--- src/rtl/aes128_pkg.sv ---
// Shared types and constants for the AES-128 ciphertext packer.
// Holds the FSM state type, the block geometry and a byte-insert helper.
package aes128_pkg;

   localparam int BLOCK_W     = 128;
   localparam int BLOCK_BYTES = 16;
   localparam logic [3:0] LAST_IDX = 4'(BLOCK_BYTES - 1);

   typedef enum logic {
      FILL = 1'b0,
      PAD  = 1'b1
   } state_t;

   // Index 0 lands in the top byte so the block reads like a hex literal.
   function automatic logic [BLOCK_W-1:0] put_byte(input logic [BLOCK_W-1:0] blk,
                                                   input logic [3:0]         idx,
                                                   input logic [7:0]         data);
      logic [BLOCK_W-1:0] res;
      res = blk;
      res[(BLOCK_BYTES - 1 - int'(idx)) * 8 +: 8] = data;
      return res;
   endfunction

endpackage

--- src/rtl/aes128_valid_delay.sv ---
// Fixed-length valid delay line: dout follows din LENGTH cycles later.
// Used to line up the packer strobe with the decryption core's output.
module aes128_valid_delay #(
   parameter int LENGTH = 41
) (
   input  logic clk,
   input  logic rst,
   input  logic din,
   output logic dout
);

   logic [LENGTH-1:0] shift;

   // Shift the strobe one stage per clock; cleared asynchronously on reset.
   always_ff @(posedge clk or negedge rst) begin
      if (!rst) begin
         shift <= '0;
      end else begin
         shift <= (shift << 1) | LENGTH'(din);
      end
   end

   assign dout = shift[LENGTH-1];

endmodule

--- src/rtl/aes128_cipher_packer.sv ---
// Packs a ciphertext byte stream into 128-bit blocks for aes128_decryption.
// A short final block is padded with PAD_BYTE, one byte per cycle.
// Optional macro AES_VALID_TRACK_EN adds a CORE_LATENCY-deep delay line
// that produces pt_valid aligned with the core's plainText.
//
// state | meaning
// FILL  | accepting bytes from the stream (in_ready = 1)
// PAD   | filling the rest of a short block with PAD_BYTE (in_ready = 0)
module aes128_cipher_packer
   import aes128_pkg::*;
#(
   parameter logic [7:0] PAD_BYTE     = 8'h00,
   parameter int         CORE_LATENCY = 41
) (
   input  logic               clk,
   input  logic               rst,
   input  logic [7:0]         in_byte,
   input  logic               in_valid,
   input  logic               in_last,
   output logic               in_ready,
   output logic [BLOCK_W-1:0] cipherText,
   output logic               ct_valid,
   output logic [15:0]        blk_cnt,
   output logic               pt_valid
);

   if (CORE_LATENCY < 1) begin : g_bad_latency
      $error("aes128_cipher_packer: CORE_LATENCY must be at least 1");
   end

   state_t             state;
   logic [3:0]         idx;
   logic [BLOCK_W-1:0] asm_blk;
   logic               accept;
   logic               write;
   logic [7:0]         wr_byte;
   logic [BLOCK_W-1:0] next_blk;

   assign in_ready = (state == FILL);
   assign accept   = (state == FILL) && in_valid;
   assign write    = accept || (state == PAD);

   // Byte written this cycle: stream data while filling, pad value otherwise.
   always_comb begin
      wr_byte  = (state == PAD) ? PAD_BYTE : in_byte;
      next_blk = put_byte(asm_blk, idx, wr_byte);
   end

   // Assembly, emit and FSM; the emitted block is copied out so the
   // assembly register is free to start the next block on the following edge.
   always_ff @(posedge clk or negedge rst) begin
      if (!rst) begin
         state      <= FILL;
         idx        <= '0;
         asm_blk    <= '0;
         cipherText <= '0;
         ct_valid   <= 1'b0;
         blk_cnt    <= '0;
      end else begin
         ct_valid <= 1'b0;
         if (write) begin
            asm_blk <= next_blk;
            if (idx == LAST_IDX) begin
               cipherText <= next_blk;
               ct_valid   <= 1'b1;
               blk_cnt    <= blk_cnt + 16'd1;
               idx        <= '0;
               state      <= FILL;
            end else begin
               idx <= idx + 4'd1;
               if (accept && in_last) begin
                  state <= PAD;
               end
            end
         end
      end
   end

`ifdef AES_VALID_TRACK_EN
   aes128_valid_delay #(
      .LENGTH (CORE_LATENCY)
   ) u_valid_delay (
      .clk  (clk),
      .rst  (rst),
      .din  (ct_valid),
      .dout (pt_valid)
   );
`else
   assign pt_valid = 1'b0;
`endif

endmodule
--- config.mk ---
export PLATFORM = ihp-sg13g2
export DESIGN_NAME = aes128_cipher_packer
export DESIGN_NICKNAME = d
export VERILOG_FILES = /design/src/rtl/aes128_pkg.sv /design/src/rtl/aes128_valid_delay.sv /design/src/rtl/aes128_cipher_packer.sv
export SDC_FILE = /design/constraint.sdc
export NUM_CORES = 1
export LEC_CHECK = 0
export BUFFER_PORTS_ARGS = -buffer_cell sg13g2_buf_4
export CAP_MARGIN = 20
export CORE_MARGIN = 20
export CORE_UTILIZATION = 51
export CTS_CLUSTER_SIZE = 5
export DETAILED_ROUTE_END_ITERATION = 6
export PLACE_DENSITY = 0.75
export SLEW_MARGIN = 0
export SYNTH_ARGS = -nofsm -noshare
export SYNTH_HDL_FRONTEND = slang
export SYNTH_SLANG_ARGS = --single-unit
--- constraint.sdc ---
create_clock -name clk -period 1.1 [get_ports clk]
set_input_delay 0.22 -clock clk [delete_from_list [all_inputs] [get_ports clk]]
set_output_delay 0.22 -clock clk [all_outputs]
set_load 0.01 [all_outputs]
==> results of run 1 <==
[registers in the layout (all words and copies together) (netlist names)]
name,cells
state,1
idx,4
ct_valid,1
asm_blk,120
cipherText,128
blk_cnt,16
[metal layers]
layer / up-vias / global-route usage, % / part of all wire [%]
Metal4: 2 / 0 / 2.0
Metal2: 3379 / 21.3 / 51
Metal3: 105 / 15.5 / 47
Metal1: 3839 / - / -
Metal5: - / 0 / 0.039
[power breakdown]
group	switching, mW	total, mW	internal (mW)
Sequential	1.29	19.3	18.0
Combinational	3.48	8.97	5.49
Clock	3.28	11.3	7.98
Total	8.05	39.5	31.5
[per-stage QoR]
step	area (sq um)	cells	hold slack (ns)	utilization (%)
after floorplan	20500	826	0.262	-
after global placement	24600	1122	0.271	62.7
after detailed placement	24600	1122	0.277	62.7
after CTS	27500	1196	0.0778	70.0
after global routing	28200	1213	0.0632	71.9
final	28200	1213	0.0933	71.9
[worst min-delay path: cells and delay by family]
kind	cells	cell delay (ns)
and+or+nand+nor	1	0.03
AOI/OAI and AO/OA	1	0.08
buffers and inverters	1	0.06
[cell families after synthesis]
| kind of cell | synth area share [%] |
|---|---|
| buffers and inverters | 3.36 |
| DFF | 64.8 |
| other | 0.0356 |
| xor gates and xnor gates | 1.42 |
| and+or+nand+nor | 6.56 |
| muxes | 20.3 |
| AOI/OAI and AO/OA | 3.51 |
[layout by cell type (no fill, tap or decap), drive strengths merged]
cell / count
xor2: 4
nor2: 27
inv: 3
tielo: 1
or2: 1
nor2b: 14
mux2: 228
nand2b: 6
nand4: 7
and4: 3
a22oi: 4
nor4: 1
nor3: 1
and2: 7
buf: 452
nand3: 13
a21oi: 1
nand2: 84
dfrbpq: 270
xnor2: 16
o21ai: 62
a21o: 8
[cell type report]
cell class                 count  area share [%]
sequential                   270            46.9
tie                            1          0.0257
clock buffer                  71            9.90
timing repair buffer         381            19.8
inverter                       3           0.180
multi-input combinational    487            23.2
[path summary, 6_finish.rpt]
kind | to | start
min in group asynchronous | asm_blk[76] | rst
setup / recovery | blk_cnt[6] | idx[3]
max in group asynchronous | asm_blk[68] | rst
hold reg to reg | asm_blk[85] | asm_blk[85]
setup reg to reg | blk_cnt[6] | idx[3]
hold / removal | state | in_last
[timing repair]
| item | in CTS | in global routing |
|---|---|---|
| pin swaps | 3 | 13 |
| setup endpoints to repair | 131 | 206 |
| setup buffers | 3 | 18 |
| resized for setup | 13 | 76 |
==> metrics.cfg, run 1 <==
[drt]
routedWlPerCell_um=33.5
wl_um=40600
vias_per_cell=6.04
drtIter0Drc=324
via_count=7325
wl_metal4_um=802
dr_wl_metal3_um=18900
drc=0
drt_first_pass_iters=4
metal2Wirelength_um=20900
ant_nets=0

[placed_design]
pre_cts_ws_ns=-0.125
hpwl_um=29600
gp_congestion=0.560
io_buffers=157

[worst_setup_path]
cp_common_cell=buf_2
path_delay_family=simple AND/OR/NAND/NOR gates
reg2reg_slack_ns=-0.04
cp_slowest_stage_delay_ns=0.20
cp-end-kind=flop
crit_cells=7
cp_num_buf_inv=3
cp_max_fo=5
path_cells=nand4_1 > buf_2 > buf_1 > nor3_2 > buf_2 > nand3_1 > xnor2_1
worst-r2r-cell-count=7
crit_required_ns=1.30
startpoint_type=flop
critPathKind=flop to flop
arrival_ns=1.34
slowest_stage=dfrbpq_2

[global_routing]
grt_pass1_vias=7943
grt_start_max_net_pins=9
grtUsageTotal_pct=9.04
grt_overflow=0
antenna_found_initial=0
grt_pass1_wl_um=60100

[synthesis]
syn_area_sq_mm=0.0204
avgSynthCellArea_sq_um=24.7
seq_area_frac_synth_pct=64.8
yosys-top-cells-area=dfrbpq_1, mux2_1, nand2_1
yosysMostFrequentCell=dfrbpq_1
synth_top_area_share_pct=64.8
synth-seq-cells=270
synthTopCellsByCount=dfrbpq_1, mux2_1, nand2_1, o21ai_1, buf_2
yosysWarnings=1
synth_largest_area_cell=dfrbpq_1
ys.flop_type=dfrbpq_1
postSynthCellCount=826
synth_fp_nets=838
ys_types=29

[sta]
fmaxAchievable_mhz=879
tns_ns=-0.167
setup_ws_ns=-0.0375
finalCritPeriodShare_pct=103
slew_headroom_pct=88.7
rsz0062_at_grt=true
setup_viol=21
skew_ns=0.0112
worstMarginPinSlew_ns=0.283
slew_violations=0
drv_fanout=0
fin_crit_ns=1.14
final_hold_viol_count=0

[finish]
fin_nets=1219
multi_input_area_sq_mm=0.00656
drive_gt1_share_pct=32.2
n_fill_cell=1504
antennaDiodeCount=0
regArea_sq_mm=0.0132
synthToLayoutAreaGrowth_pct=38.4

[floorplanning]
fp.dieW_um=240
die-area_sq_mm=0.0576
start_util_pct=52.0
die_h_um=240
num_rows=52
core_area_sq_mm=0.0392
pin_count=159
tap_cells=0

[worst_hold_path]
hold_class=input port to flop
hold_depth=3

[clock_network]
cts_tree=done
ctsHoldBuffers=0
cts_buffer_depth=3
root_buffer=buf_8
clock_latency_ns=0.32
cts_htree_levels=3
cts_made_buffers=63
clock_sinks=270
clk_pin_slew_ns=0.02

[pwr]
powerDensity_mw_per_mm2=1400
cellLeakagePower_nw=1000
vdd_ir_drop_max_v=0.0266
p_total_mw=39.5

[flow_run]
cap_violations=0

[outcome]
status=finished, violations left
violations=setup timing

(Power assumes the default switching activity.)
==> run 2: changes to the inputs <==
Settings changed: ABC_AREA from default to 1, PLACE_DENSITY 0.75 to 0.74.
==> run 2 against run 1 <==
Net effect:
- synthesized area grew 4.7%
- largest power group unchanged
- the flow still finishes with violations (setup timing)
- sequential share of layout area fell by 7.2 points
- maximum frequency is 25% lower
- sequential cell count unchanged
- worst hold slack better by 0.047 ns
==> metrics.cfg, run 2 <==
[sta]
setup_ws_ns=-0.427  ; -0.389 ns
whs_ns=0.141  ; +0.0473 ns
setup_viol=263  ; +1200%
fmaxAchievable_mhz=655  ; -25%
rsz0062_at_grt=true
worstMarginPinSlew_ns=0.282  ; -0.00101 ns
final_hold_viol_count=0  ; unchanged
fin_crit_ns=1.53  ; +0.389 ns
skew_ns=0.0147  ; +0.00356 ns
finalCritPeriodShare_pct=139  ; +35 points
slew_violations=0  ; unchanged
drv_fanout=0  ; unchanged
slew_headroom_pct=88.7  ; about the same

[pwr]
powerDensity_mw_per_mm2=1560  ; +12%
p_total_mw=52.2  ; +32%
vdd_ir_drop_max_v=0.0229  ; -14%
cellLeakagePower_nw=911  ; -9.2%

[floorplanning]
die_h_um=245  ; +2.0%
pin_count=159  ; unchanged
num_rows=53  ; +1.9%
fp.dieW_um=245  ; +2.0%
tap_cells=0  ; unchanged
die-area_sq_mm=0.0599  ; +4.0%
start_util_pct=52.2  ; +0.19 points
core_area_sq_mm=0.0410  ; +4.4%

[drt]
ant_nets=0  ; unchanged
vias_per_cell=6.84  ; +13%
drc=0  ; unchanged
drtIter0Drc=1194  ; +270%
wl_um=64700  ; +59%
drt_first_pass_iters=5  ; +1
via_count=12100  ; +66%
routedWlPerCell_um=36.5  ; +8.9%

[placed_design]
io_buffers=157  ; unchanged
hpwl_um=35700  ; +21%
gp_congestion=0.522  ; -6.7%
pre_cts_ws_ns=-0.387  ; -0.262 ns
post_dp_cell_area_sq_mm=0.0261  ; +6.3%

[synthesis]
seq_area_frac_synth_pct=61.9  ; -2.9 points
yosysMostFrequentCell=nor2_1
synth-seq-cells=270  ; unchanged
synthTopCellsByCount=nor2_1, a21oi_1, dfrbpq_1, inv_1, nand2_1
syn_area_sq_mm=0.0214  ; +4.7%
postSynthCellCount=1275  ; +54%
synth_top_area_share_pct=61.9  ; -2.9 points
yosysWarnings=1  ; unchanged
synth_largest_area_cell=dfrbpq_1
avgSynthCellArea_sq_um=16.8  ; -32%
synth_fp_nets=1287  ; +54%
ys_types=24  ; -17%
ys.flop_type=dfrbpq_1
yosys-top-cells-area=dfrbpq_1, a21oi_1, nor2_1

[global_routing]
grt_start_max_net_pins=9  ; unchanged
grt_overflow=0  ; unchanged
grt.metal2_usage_pct=31.8  ; +11 points
antenna_found_initial=0  ; unchanged
grtUsageTotal_pct=12.0  ; +3.0 points
grt_pass1_vias=11200  ; +41%
use_metal3_pct=17.2  ; +1.7 points
grt.metal4_usage_pct=0.728  ; +0.73 points
grt_pass1_wl_um=83000  ; +38%
top_usage_layer=Metal2

[worst_setup_path]
arrival_ns=1.71  ; +0.37 ns
reg2reg_slack_ns=-0.43  ; -0.39 ns
crit_required_ns=1.28  ; -0.02 ns
startpoint_type=flop
cp_common_cell=nor2_2
worst-r2r-cell-count=14  ; +7
cp-end-kind=flop
cp_slowest_stage_delay_ns=0.19  ; about the same
slowest_stage=dfrbpq_2
r2r-end=asm_blk[57]
crit_start=idx[0]
cp_max_fo=7  ; +2
setup.worst_path.end=asm_blk[57]
critPathKind=flop to flop
path_cells=nand2_2 > inv_2 > nand2_2 > nor2_2 > buf_1 > buf_2 > buf_8 > nor2_2 > buf_8 > inv_8 > nor2_2 > inv_4 > a22oi_1 > a21oi_1
r2r-start=idx[0]

[worst_hold_path]
hold_class=input port to flop

[clock_network]
clock_sinks=270  ; unchanged
clock_latency_ns=0.34  ; +0.02 ns
cts_made_buffers=63  ; unchanged
clk_pin_slew_ns=0.03  ; about the same
cts_htree_levels=3  ; unchanged
cts_buffer_depth=3  ; unchanged
ctsHoldBuffers=0  ; unchanged
cts_tree=done
root_buffer=buf_8

[finish]
synthToLayoutAreaGrowth_pct=56.2
post-route-util_pct=81.5  ; +9.5 points
fin_nets=1786  ; +47%
largestRegisters=cipherText: 128 flops, asm_blk: 120 flops, blk_cnt: 16 flops
largest_reg_flops=128  ; unchanged
final_common_cell=dfrbpq_1
drive_gt1_share_pct=45.9  ; +14 points
n_fill_cell=1205  ; -20%
antennaDiodeCount=0  ; unchanged
top_register=cipherText
final_cell_mix=dfrbpq_1, nor2_1, buf_4
fin_area_sq_mm=0.0334  ; +18%

[outcome]
violations=setup timing
status=finished, violations left

[flow_run]
cap_violations=0  ; unchanged

-- run 2: what timing repair did --
item                       CTS  global route
setup endpoints to repair  261           268
pin swaps                   71            84
gates resized for setup    430           210
setup buffers               55            42
hold endpoints to repair     0             0
-- run 2: worst min-delay path by stage --
stage,start,end,cells past startpoint
2_1_floorplan,state,state,2
4_1_cts,in_valid,state,3
3_5_place_dp,blk_cnt[15],blk_cnt[15],1
6_report,in_valid,state,3
3_3_place_gp,blk_cnt[15],blk_cnt[15],1
5_1_grt,in_valid,state,3
-- run 2: per-stage QoR --
stage / instances / TNS, ns
4_1_cts: 1750 / -29.18
3_3_place_gp: 1635 / -32.54
3_5_place_dp: 1638 / -41.12
2_1_floorplan: 1275 / -6.77
6_report: 1774 / -67.97
5_1_grt: 1774 / -83.86
-- run 2: report_power, final --
part	internal (mW)	switching [mW]
logic	9.55	9.34
registers	19.7	2.18
clock network	7.92	3.54
-- run 2: routing by layer --
metal	vias up	routed length, um
Metal1	5435	-
Metal2	5880	33300
Metal3	821	24900
Metal4	6	6490
Metal5	-	42
-- run 2: critical path, delay by kind of cell (launching register included) --
| family | cells | cell delay, ns |
|---|---|---|
| flops | 1 | 0.19 |
| compound gates | 2 | 0.34 |
| simple gates | 5 | 0.34 |
| buf+inv | 7 | 0.50 |
-- run 2: cell type report --
class | instances | area, sq um | share of cell area [%]
clock buffers | 65 | 2750 | 8.25
inverters | 106 | 706 | 2.11
multi-input cells | 816 | 8420 | 25.2
flip-flops and latches | 270 | 13200 | 39.7
tie cells | 1 | 7.26 | 0.0217
repair buffers | 516 | 8250 | 24.7
-- run 2: cells by family after synthesis --
kind of cell           after synthesis  synth area share [%]
AO/OA/AOI/OAI                      373                  16.1
AND/OR/NAND/NOR                    426                  15.0
flip-flops                         270                  61.9
other                                1                0.0340
XOR/XNOR                            13                 0.883
buffers and inverters              188                  5.75
multiplexers                         4                 0.340
